===== config.mk =====
export PLATFORM = asap7
export DESIGN_NAME = rf_port_arbiter
export DESIGN_NICKNAME = d
export VERILOG_FILES = /design/src/rtl/rf_port_arbiter.sv
export SDC_FILE = /design/constraint.sdc
export NUM_CORES = 1
export LEC_CHECK = 0
export ABC_AREA = 1
export ABC_CLOCK_PERIOD_IN_PS = 840
export CORE_MARGIN = 0.5
export CORE_UTILIZATION = 50
export CORNER = WC
export CTS_CLUSTER_SIZE = 24
export DETAILED_ROUTE_END_ITERATION = 12
export DONT_BUFFER_PORTS = 1
export GPL_ROUTABILITY_DRIVEN = 0
export GPL_TIMING_DRIVEN = 0
export PLACE_DENSITY = 0.78
export SYNTH_ARGS = -nofsm -noshare
export SYNTH_HDL_FRONTEND = slang
export SYNTH_SLANG_ARGS = --single-unit
export TNS_END_PERCENT = 5

===== constraint.sdc =====
# times in ps, capacitances in fF
create_clock -name clk -period 840 [get_ports clk]
set_input_delay 126 -clock clk [delete_from_list [all_inputs] [get_ports clk]]
set_output_delay 126 -clock clk [all_outputs]
set_load 2 [all_outputs]

===== src/rtl/rf_port_arbiter.sv =====
// rtl/rf_port_arbiter.sv - Round-robin arbiter sequencing two requesters onto a shared register file
module rf_port_arbiter #(
    parameter int ADDR_W = 5,
    parameter int DATA_W = 32
) (
    input  logic              clk,
    input  logic              reset,
    input  logic              req_a,
    input  logic              we_a,
    input  logic [ADDR_W-1:0] addr_a,
    input  logic [DATA_W-1:0] wdata_a,
    output logic              ack_a,
    output logic [DATA_W-1:0] rdata_a,
    input  logic              req_b,
    input  logic              we_b,
    input  logic [ADDR_W-1:0] addr_b,
    input  logic [DATA_W-1:0] wdata_b,
    output logic              ack_b,
    output logic [DATA_W-1:0] rdata_b,
    output logic              busy,
    output logic              rf_mode,
    output logic [ADDR_W-1:0] rf_write_address,
    output logic [DATA_W-1:0] rf_write_value,
    output logic [ADDR_W-1:0] rf_read_address,
    input  logic [DATA_W-1:0] rf_read_value
);
    typedef enum logic [1:0] {IDLE = 2'd0, SETUP = 2'd1, EXEC = 2'd2} state_t;

    state_t            state, stateNext;
    logic              ptrB, ptrBNext;
    logic              grantB, grantBNext;
    logic              opWe, opWeNext;
    logic [ADDR_W-1:0] opAddr, opAddrNext;
    logic [DATA_W-1:0] opWdata, opWdataNext;
    logic              modeNext, ackANext, ackBNext, busyNext;
    logic [ADDR_W-1:0] wAddrNext, rAddrNext;
    logic [DATA_W-1:0] wValueNext, rdataANext, rdataBNext;
    logic              eligA, eligB, pickB;

    // A requester whose ack is showing this cycle sits out, which hands a back-to-back slot to the other side.
    assign eligA = req_a && !ack_a;
    assign eligB = req_b && !ack_b;
    assign pickB = eligB && (!eligA || ptrB);

    always_ff @(posedge clk or negedge reset) begin
        if (!reset) begin
            state <= IDLE;
        end else begin
            state <= stateNext;
        end
    end

    always_comb begin
        stateNext = state;
        case (state)
            IDLE:    if (eligA || eligB) stateNext = SETUP;
            SETUP:   stateNext = EXEC;
            EXEC:    stateNext = IDLE;
            default: stateNext = IDLE;
        endcase
    end

    always_comb begin
        ptrBNext    = ptrB;
        grantBNext  = grantB;
        opWeNext    = opWe;
        opAddrNext  = opAddr;
        opWdataNext = opWdata;
        modeNext    = 1'b0;
        ackANext    = 1'b0;
        ackBNext    = 1'b0;
        wAddrNext   = rf_write_address;
        wValueNext  = rf_write_value;
        rAddrNext   = rf_read_address;
        rdataANext  = rdata_a;
        rdataBNext  = rdata_b;
        case (state)
            IDLE: begin
                if (eligA || eligB) begin
                    grantBNext  = pickB;
                    opWeNext    = pickB ? we_b : we_a;
                    opAddrNext  = pickB ? addr_b : addr_a;
                    opWdataNext = pickB ? wdata_b : wdata_a;
                    if (opWeNext) begin
                        wAddrNext  = opAddrNext;
                        wValueNext = opWdataNext;
                    end else begin
                        rAddrNext = opAddrNext;
                    end
                end
            end
            SETUP: modeNext = opWe;
            EXEC: begin
                ackANext = !grantB;
                ackBNext = grantB;
                ptrBNext = !grantB;
                if (!opWe) begin
                    if (grantB) rdataBNext = rf_read_value;
                    else        rdataANext = rf_read_value;
                end
            end
            default: ;
        endcase
        busyNext = (stateNext != IDLE);
    end

    always_ff @(posedge clk or negedge reset) begin
        if (!reset) begin
            ptrB             <= 1'b0;
            grantB           <= 1'b0;
            opWe             <= 1'b0;
            opAddr           <= '0;
            opWdata          <= '0;
            rf_mode          <= 1'b0;
            ack_a            <= 1'b0;
            ack_b            <= 1'b0;
            busy             <= 1'b0;
            rf_write_address <= '0;
            rf_write_value   <= '0;
            rf_read_address  <= '0;
            rdata_a          <= '0;
            rdata_b          <= '0;
        end else begin
            ptrB             <= ptrBNext;
            grantB           <= grantBNext;
            opWe             <= opWeNext;
            opAddr           <= opAddrNext;
            opWdata          <= opWdataNext;
            rf_mode          <= modeNext;
            ack_a            <= ackANext;
            ack_b            <= ackBNext;
            busy             <= busyNext;
            rf_write_address <= wAddrNext;
            rf_write_value   <= wValueNext;
            rf_read_address  <= rAddrNext;
            rdata_a          <= rdataANext;
            rdata_b          <= rdataBNext;
        end
    end
endmodule


# [Yosys cells after proc, flatten, opt, wreduce, memory -nomap -nowiden]
# Cells that the tools add are included.
[word_totals] inputBits=112 reg_bits=115 out_inout_bits=110 word_cells=42
[op_classes] reduce_logical=16 n_eq_ne=2 muxes=8 bitwise=3
[ops] op="$mux W32" count=1
[ops] op="$reduce_and A3 Y1" count=4
[ops] op="$mux W5" count=1
[ops] op="$logic_not A1 Y1" count=4
[ops] op="$mux W1" count=4
[ops] op="$pmux W2 S2" count=1
[ops] op="$logic_and A1 B1 Y1" count=3
[ops] op="$not A1 Y1" count=3
[ops] op="$eq A2 B1 Y1 const B" count=1
[ops] op="$eq A2 B2 Y1 const B" count=1
[ops] op="$logic_not A2 Y1" count=1
[ops] op="$logic_or A1 B1 Y1" count=2
[ops] op="$mux W2" count=1
[ops] op="$reduce_and A2 Y1" count=1
[ops] op="$reduce_bool A2 Y1" count=1

# [Logic depth before layout (Yosys ltp)]
# Gate-level depths: netlist (run 1).
[logic_depth] word_depth=8 depth_mapped=9 ltp_nobuf=7

# [Worst setup path before layout (run 1)]
# Ideal clock, no wire load.
[synth_timing] kind="flip-flop to flip-flop" startpoint="register ack_a" endpoint="register rf_write_value[10]" n_path_buf=2 t_required_ps=803.6 slack_ps=458.4 synth_period_minus_slack_ps=381.6 path_stages_with_launch=8 t_arrival_ps=345.2 setup_time_ps=36.4 cell_sequence="DFFASRHQNx1 > NAND3x2 > BUFx6f > BUFx3 > NAND3x1 > NAND2x1 > NAND2x1 > NAND2x1"
[synth_between] elab_chain_len=7 word_cells_on_any_way=9 cone_classes="mux: 2; reduce/logical: 7"
[synth_rtl] element="from (decl)" line="12" text="output logic ack_a,"
[synth_rtl] element="from (signal assigned)" line="130" text="ack_a <= ackANext;"
[synth_rtl] element="$logic_not A1 Y1 *" line="41" text="assign eligA = req_a && !ack_a;"
[synth_rtl] element="$logic_and A1 B1 Y1 *" line="41"
[synth_rtl] element="$logic_not A1 Y1" line="43" text="assign pickB = eligB && (!eligA || ptrB);"
[synth_rtl] element="$logic_or A1 B1 Y1" line="43"
[synth_rtl] element="$logic_and A1 B1 Y1" line="43"
[synth_rtl] element="$mux W1" line="81" text="opWeNext = pickB ? we_b : we_a;"
[synth_rtl] element="$reduce_and A3 Y1 (no source line)"
[synth_rtl] element="to (signal assigned)" line="134" text="rf_write_value <= wValueNext;"
[synth_rtl] element="to (decl)" line="23" text="output logic [DATA_W-1:0] rf_write_value,"
# Every way passes the cells marked *; elsewhere a longest branch is shown, timed or not.
# A chain may end at the register's enable or synchronous reset.

# [Worst setup path in the final report (run 1)]
[layout_timing] startpoint="register ack_a" endpoint="register rf_write_value[16]"
# Same word-level chain as after synthesis.

==> flow_summary.ini, run 1 <==
[yosys]
synth_area_per_cell_um2 = 0.135
yosys_register_bits = 115
synth_top_cell_area_share_pct = 46.5
summed_instance_area_of_the_synthesized_netlist_um2 = 93.7
post_synth_main_area_contributors = DFFASRHQNx1, NAND2x1, NOR2x1
synth_cell_type_count = 21
yosys.area.top_type = DFFASRHQNx1
netlist_instances = 695
synth_sequential_area_ratio_pct = 46.5
yosys_warnings = 1

[drt]
routed-wl-m3_um = 775
route.final.wire_length_um = 1740
avgRoutedWirePerCell_um = 1.85
drc = 0
drt-initial-drc-count = 93
detail_route.vias_per_cell = 6.15
antenna_left = 0
first_pass_iters = 4
dr_wl_m4_um = 275
dr_vias = 5784
wl_m2_um = 571

[finish]
final_nets = 941
layout.area.seq_um2 = 43.6
n_antenna_cell = 0
fill_cells = 970
area_of_the_multi_input_gates_um2 = 39.2
post_route_cells_drive_above_1_share_pct = 11.3
most_frequent_standard_cell_in_the_layout_excluding_fill_and_tap_cells = NAND2x1
most_frequent_cells_in_the_layout = NAND2x1, INVx1, DFFASRHQNx1, TIEHIx1, NOR2x1
area_delta_synth_final_pct = 14.2
fin_util_pct = 58.3

[setup_path]
r2r.worst_path.cells = 7
worstReg2RegStart = ack_a$_DFF_PN0_
crit_path_start_kind = register
setup_slack_of_the_most_critical_reg_to_reg_path_ps = 423
critical_path.max_fanout = 10
regToRegEndpoint = rf_write_value[16]$_DFFE_PN0P_
startpoint = ack_a$_DFF_PN0_
end_kind = register
worstPathArrival_ps = 502
setup.worst_path.class = reg2reg
cp.required_ps = 925

[job]
drv.max_cap_violation_count = 0

[sta]
relSlewSlack_pct = 24.8
rsz0062_at_grt = no
slew_at_the_pin_with_the_worst_max_slew_slack_ps = 241
final_worst_path_period_need_ps = 417
hold_viol_final = 0
clock.fmax_mhz = 2400
finalClockSkew_ps = 7.54
timing.final.crit_share_pct = 49.7
finalSetupViolations = 0
drv_slew = 0
setup_tns_ps = 0

[power]
power_frac_comb_pct = 43.5
cell_internal_pwr_uw = 406
power.total_uw = 671
power.switching_fraction_pct = 39.3
irDropWorstVdd_uv = 1590
p_leak_uw = 0.900
clock_power_share_pct = 21.8
powerDensity_nw_per_um2 = 6270
power.net_switching_uw = 264
p_seq_share_pct = 34.7

[min_path]
hold-path-endpoint = rf_write_value[10]$_DFFE_PN0P_
source_of_the_worst_hold_timing_path = wdata_a[10]
min_path_type = in2reg
hold_path_depth = 4

[clock_network]
worstSkewPairLatency_ps = 120
tritoncts.num_buffers = 17
clkSinkCount = 115
tritoncts_clock_tree = built
clk_pin_slew_ps = 21
clk_path_buf_depth = 2
level_count_of_the_clock_h_tree = 4
clock_tree.root_cell = BUFx4
post-cts-setup-buffer-count = 0

[floorplanning]
placeableCoreArea_um2 = 184
floorplan.die_area_um2 = 216
die_h_um = 14.7
die_w_um = 14.7
row_count = 50
start_util_pct = 51.0
number_of_ports_placed_on_the_die_boundary = 222

[placed_design]
detailed_place_hpwl_um = 1350
place.port_buffers = 0

[status]
outcome = complete, no violations

[grt]
globalRouteTotalUtil_pct = 10.1
grt_pass1_vias = 5593
overflow = 0
grt_max_degree = 116
global_route_wire_length_before_repair_um = 2700
==> how the worst max path moves through the flow <==
stage	endpoint	cells after the start
5_1_grt	rf_write_value[24]$_DFFE_PN0P_	6
2_1_floorplan	rf_write_value[10]$_DFFE_PN0P_	7
4_1_cts	rf_write_value[16]$_DFFE_PN0P_	7
6_report	rf_write_value[16]$_DFFE_PN0P_	7
3_3_place_gp	rf_write_value[23]$_DFFE_PN0P_	7
3_5_place_dp	rf_write_value[16]$_DFFE_PN0P_	7
==> power groups by stage <==
stage,sequential [uW],combinational (uW),clock [uW]
2_1_floorplan,234,261,0
3_3_place_gp,235,289,0
3_5_place_dp,236,292,0
4_1_cts,233,296,148
5_1_grt,236,309,153
6_report,233,292,146
==> sequential cells by signal (all words and copies together) (netlist names), 2 cells and up <==
name / count
rf_write_value: 32
rdata_a: 32
rf_read_address: 5
rdata_b: 32
rf_write_address: 5
state: 2
==> Yosys cell counts, drive strengths merged <==
master / n
NAND2: 157
NAND3: 35
TIEHI: 1
OAI21: 44
DFFASRHQN: 115
BUF: 36
AO21: 69
AND3: 1
INV: 151
AOI21: 7
NOR2: 79
==> kinds of logic (layout without fill, tap and decap cells) <==
family | after synthesis | in the layout | share of synthesized area [%]
and+or+nand+nor | 272 | 272 | 28.8
buffers and inverters | 187 | 218 | 11.6
AOI/OAI and AO/OA | 120 | 120 | 13.1
DFF | 115 | 115 | 46.5
other | 1 | 115 | 0.0467
==> repair_timing <==
action / in CTS / in global routing
endpoints found under the setup margin: 0 / 0
hold buffers: 1 / 0
endpoints found under the hold margin: 115 / 0
==> stage by stage <==
step	instance area [um2]	hold WS, ps	cells	setup WS, ps
after global placement	102	96.6	909	432
after CTS	107	32.0	940	419
after detailed placement	102	99.1	909	428
after global routing	107	28.5	940	409
final	107	35.7	940	423
after floorplan	98.7	93.7	809	458
==> worst max-delay path, cell delays in order, from the launching register on <==
cell         delay [ps]
DFFASRHQNx1         119
NAND3x2              62
NAND3x1              31
AOI21x1              34
BUFx6f               44
BUFx4f               46
NAND2x1              21
NAND2x1              19
==> area by class of cell <==
cell class | instances | area share [%]
Tap cell | 100 | 2.72
Timing Repair Buffer | 1 | 0.163
Sequential cell | 115 | 40.7
Buffer | 36 | 3.96
Clock buffer | 25 | 4.52
Inverter | 151 | 6.21
Tie cell | 115 | 4.70
Clock inverter | 5 | 0.395
Multi-Input combinational cell | 392 | 36.6
==> routing by layer <==
layer / vias to the layer above / share of wire, % / GRT usage [%]
M3: 452 / 45 / 19.3
M2: 2980 / 33 / 21.0
M7: - / 0 / 0
M4: 138 / 16 / 5.98
M6: 0 / 0 / 0
M1: 2214 / - / -
M5: 0 / 6.6 / 3.81
No activity file was read; power rests on OpenSTA's default activity.
==> run 2: changes to the inputs <==
ABC_CLOCK_PERIOD_IN_PS = 350   (was 840)
PLACE_DENSITY = 0.8   (was 0.78)
clock period = 350 ps   (was 840 ps; I/O delays follow)
==> flow_summary.ini, run 2 (synthesis results as in run 1) <==
[min_path]
hold-path-endpoint = rf_write_value[5]$_DFFE_PN0P_
hold_path_depth = 5
source_of_the_worst_hold_timing_path = wdata_b[5]
min_path_type = in2reg

[finish]
n_antenna_cell = 0
most_frequent_cells_in_the_layout = BUFx2, NAND2x1, INVx1
most_frequent_standard_cell_in_the_layout_excluding_fill_and_tap_cells = BUFx2
final_nets = 1172
area_delta_synth_final_pct = 33.5
post_route_cells_drive_above_1_share_pct = 30.7
registers_with_the_most_flip_flops = rdata_a: 32 flops, rdata_b: 32 flops, rf_write_value: 32 flops
fill_cells = 814

[floorplanning]
row_count = 50
start_util_pct = 51.0
die_h_um = 14.7
floorplan.die_area_um2 = 216
number_of_ports_placed_on_the_die_boundary = 222
placeableCoreArea_um2 = 184
die_w_um = 14.7

[drt]
first_pass_iters = 4
dr_vias = 7235
antenna_left = 0
avgRoutedWirePerCell_um = 1.92
detail_route.vias_per_cell = 6.17
drt-initial-drc-count = 135
route.final.wire_length_um = 2260
drc = 0

[setup_path]
worstReg2RegStart = ack_a$_DFF_PN0_
end_kind = register
setup_slack_of_the_most_critical_reg_to_reg_path_ps = -50
regToRegEndpoint = rf_write_value[6]$_DFFE_PN0P_
worstPathArrival_ps = 489
critical_path.max_fanout = 10
crit_path_start_kind = register
r2r.worst_path.cells = 9
setup.worst_path.class = reg2reg
cp.required_ps = 438

[grt]
grt.m2_usage_pct = 25.1
m4_usage_pct = 5.96
overflow = 0
grt_pass1_vias = 6868
globalRouteTotalUtil_pct = 12.5
global_route_wire_length_before_repair_um = 3340
grt.m3_usage_pct = 26.8
grt_most_used_layer = M3
grt_max_degree = 79

[power]
irDropWorstVdd_uv = 4320
p_leak_uw = 1.15
power.total_uw = 1670
powerDensity_nw_per_um2 = 13400

[sta]
final_worst_path_period_need_ps = 400
hold_viol_final = 0
timing.final.crit_share_pct = 114
drv_slew = 0
setup_tns_ps = -3834
rsz0062_at_grt = yes
final_critical_path_setup_slack_ps = -50.1
relSlewSlack_pct = 20.8
finalSetupViolations = 109
slew_at_the_pin_with_the_worst_max_slew_slack_ps = 253
finalClockSkew_ps = 7.39
fin_worst_hold_slack_ps = 4.83
clock.fmax_mhz = 2500

[placed_design]
detailed_place_hpwl_um = 1380
place.port_buffers = 0

[job]
drv.max_cap_violation_count = 0

[clock_network]
clkSinkCount = 115
tritoncts.num_buffers = 17
clk_path_buf_depth = 2
clk_pin_slew_ps = 22
clock_tree.root_cell = BUFx4
worstSkewPairLatency_ps = 122
tritoncts_clock_tree = built
level_count_of_the_clock_h_tree = 4

[status]
violated_checks = setup timing
outcome = finished, violations left
## run 2: stage by stage
step	cells	setup WS, ps	cell area, um2	utilization, %
6_report	1173	-50.1	125	68.1
5_1_grt	1173	-54.7	125	68.1
4_1_cts	1140	-41.0	123	66.8
3_5_place_dp	909	-55.5	102	55.4
3_3_place_gp	909	-51.2	102	55.4
2_1_floorplan	809	-21.6	98.9	-
## run 2: power by group
group / internal [uW] / total [uW] / switching [uW]
clock: 182 / 325 / 143
combinational: 291 / 789 / 497
sequential: 510 / 560 / 50.1
## run 2: timing repair
action / 4_1_cts / 5_1_grt
hold buffers: 191 / 27
endpoints found under the hold margin: 221 / 24
cloned: 1 / 0
endpoints found under the setup margin: 108 / 110
pin swaps: 9 / 11
setup buffers: 7 / 6
## run 2: worst max-delay path by stage
stage                             from  cells past startpoint                              to  slack, ps
floorplan              ack_a$_DFF_PN0_                      6  rf_write_value[10]$_DFFE_PN0P_        -22
finish                 ack_a$_DFF_PN0_                      9   rf_write_value[6]$_DFFE_PN0P_        -50
CTS                    ack_a$_DFF_PN0_                      9  rf_write_value[19]$_DFFE_PN0P_        -41
global placement       ack_a$_DFF_PN0_                      7  rf_write_value[29]$_DFFE_PN0P_        -51
global route        state[1]$_DFF_PN0_                      6         rdata_a[22]$_DFFE_PN0P_        -55
detailed placement     ack_a$_DFF_PN0_                      7  rf_write_value[22]$_DFFE_PN0P_        -56
## run 2: worst max-delay path, cell delays in order, from the launching register on
cell and delay (ps):
DFFASRHQNx1 115, NAND3x2 37, BUFx6f 36, NAND2x2 21
BUFx6f 39, BUFx12f 35, NAND2x1 18, NAND2x1 22
NAND2x1 19, NAND2x1 19
## run 2: layout make-up
| class | instances | area (um2) | share of cell area, % |
|---|---|---|---|
| inverters | 151 | 6.66 | 5.33 |
| multi-input cells | 392 | 39.2 | 31.3 |
| clock buffers | 18 | 3.54 | 2.83 |
| flip-flops and latches | 115 | 43.6 | 34.8 |
| plain buffers | 36 | 5.44 | 4.35 |
| clock inverters | 14 | 1.49 | 1.19 |
| repair buffers | 232 | 17.3 | 13.8 |
| well taps | 100 | 2.92 | 2.33 |
| tie cells | 115 | 5.03 | 4.02 |
## run 2: per-layer routing
metal / vias to the layer above / share of wire (%) / routed length, um
M1: 2678 / - / -
M2: 3759 / 28 / 633
M3: 651 / 52 / 1160
M4: 147 / 15 / 342
M5: 0 / 5.1 / 115
M6: 0 / 0 / 0
M7: - / 0 / 0
==> run 3: changes to the inputs <==
MAX_ROUTING_LAYER = M5   (was unset)
==> flow_summary.ini, run 3 (synthesis results as in run 1) <==
[status]
outcome = finished, violations left
violated_checks = setup timing

[grt]
global_route_wire_length_before_repair_um = 3340
grt_max_degree = 79
grt_pass1_vias = 6856
overflow = 0
globalRouteTotalUtil_pct = 16.3

[clock_network]
clkSinkCount = 115
clk_path_buf_depth = 2
tritoncts.num_buffers = 17
level_count_of_the_clock_h_tree = 4
tritoncts_clock_tree = built
clock_tree.root_cell = BUFx4
worstSkewPairLatency_ps = 122
clk_pin_slew_ps = 22

[setup_path]
setup.worst_path.class = reg2reg
end_kind = register
critical_path.max_fanout = 10
critical-path-max-stage-delay_ps = 115
critical-path-top-cell-by-count = NAND2x1
r2r.worst_path.cells = 9
slowest_cell_on_the_critical_path = DFFASRHQNx1
cp_buf_inv_count = 3
crit_path_start_kind = register
timing.critical_path.cells = NAND3x2 > BUFx6f > NAND2x2 > BUFx6f > BUFx12f > NAND2x1 > NAND2x1 > NAND2x1 > NAND2x1
cp.required_ps = 438
timing.critical_path.depth = 9
family_with_the_most_delay_on_the_worst_path = simple AND/OR/NAND/NOR gates
worstPathArrival_ps = 487

[floorplanning]
start_util_pct = 51.0
number_of_ports_placed_on_the_die_boundary = 222
die_w_um = 14.7
die_h_um = 14.7
placeableCoreArea_um2 = 184
row_count = 50
floorplan.die_area_um2 = 216

[sta]
drv_slew = 0
finalClockSkew_ps = 7.46
final_critical_path_setup_slack_ps = -49.2
fin_worst_hold_slack_ps = 5.73
finalSetupViolations = 109
final_worst_path_period_need_ps = 399
hold_viol_final = 0
clock.fmax_mhz = 2500
timing.final.crit_share_pct = 114
relSlewSlack_pct = 19.9
slew_at_the_pin_with_the_worst_max_slew_slack_ps = 256
rsz0062_at_grt = yes

[placed_design]
dp_cells = 909
place.port_buffers = 0
detailed_place_hpwl_um = 1380
detailed_place.area_um2 = 102

[finish]
n_antenna_cell = 0
stdcell_count = 1174
area_delta_synth_final_pct = 33.6
post_route_cells_drive_above_1_share_pct = 30.7
final_nets = 1173
most_frequent_standard_cell_in_the_layout_excluding_fill_and_tap_cells = BUFx2
postLayoutCellArea_um2 = 125
most_frequent_cells_in_the_layout = BUFx2, NAND2x1, INVx1
registers_with_the_most_flip_flops = rdata_a: 32 flops, rdata_b: 32 flops, rf_write_value: 32 flops

[drt]
drt-initial-drc-count = 122
drc = 0
detail_route.vias_per_cell = 6.12
route.final.wire_length_um = 2260
avgRoutedWirePerCell_um = 1.92
antenna_left = 0
first_pass_iters = 4
dr_vias = 7183

[job]
drv.max_cap_violation_count = 0

[min_path]
min_path_type = in2reg
hold_path_depth = 5

[power]
powerDensity_nw_per_um2 = 13400
irDropWorstVdd_uv = 4320
p_leak_uw = 1.15
run 3: changes by cell type in the layout (fill, tap and decap cells not counted):
cell / delta
BUFx2: +1
BUFx6f: +1
BUFx5: -1
run 3: area by class of cell:
class                   instances  area (um2)
plain buffers                  36        5.47
inverters                     151        6.66
flip-flops and latches        115        43.6
tie cells                     115        5.03
multi-input cells             392        39.2
repair buffers                233        17.3
clock inverters                14        1.49
fillers                       813        58.5
well taps                     100        2.92
clock buffers                  18        3.54
run 3: through the flow:
step           utilization [%]  TNS (ps)  worst slack (ps)  power, uW
2_1_floorplan                -     -1099             -21.6       1190
4_1_cts                   66.8     -3583             -41.1       1660
3_5_place_dp              55.4     -4167             -55.6       1270
3_3_place_gp              55.4     -3840             -51.3       1260
5_1_grt                   68.2     -5122             -57.7       1730
6_report                  68.2     -3805             -49.2       1670
run 3: what timing repair did:
item / 4_1_cts / 5_1_grt
pin swaps: 9 / 13
hold endpoints to repair: 221 / 26
hold buffers: 191 / 28
setup buffers: 7 / 6
endpoints found under the setup margin: 108 / 110
gates cloned: 1 / 0
run 3: final timing paths:
check,startpoint,endpoint,slack (ps)
min in group asynchronous,reset,rdata_a[14]$_DFFE_PN0P_,24
min reg2reg,grantB$_DFFE_PN0P_,ack_b$_DFF_PN0_,91
max,ack_a$_DFF_PN0_,rf_write_value[6]$_DFFE_PN0P_,-49
max in group asynchronous,reset,rdata_a[22]$_DFFE_PN0P_,120
max reg2reg,ack_a$_DFF_PN0_,rf_write_value[6]$_DFFE_PN0P_,-49
min,wdata_b[5],rf_write_value[5]$_DFFE_PN0P_,6
run 3: power by group:
part	internal, uW	leakage [uW]	switching (uW)	total, uW
Sequential	510	0.264	50.1	560
Clock	182	0.0938	143	325
Combinational	292	0.797	497	789
run 3: worst reg2reg max path, stage by stage, from the launching register on:
cell and delay (ps):
DFFASRHQNx1 115, NAND3x2 37, BUFx6f 37, NAND2x2 21, BUFx6f 39, BUFx12f 37, NAND2x1 21, NAND2x1 22
NAND2x1 18, NAND2x1 19
run 3: routing by layer:
metal	GRT usage [%]	wire, um	share of wire [%]
M5	4.28	123	5.4
M7	-	0	0
M6	-	0	0
M3	26.4	1160	51
M2	25.3	648	29
M4	5.31	326	14
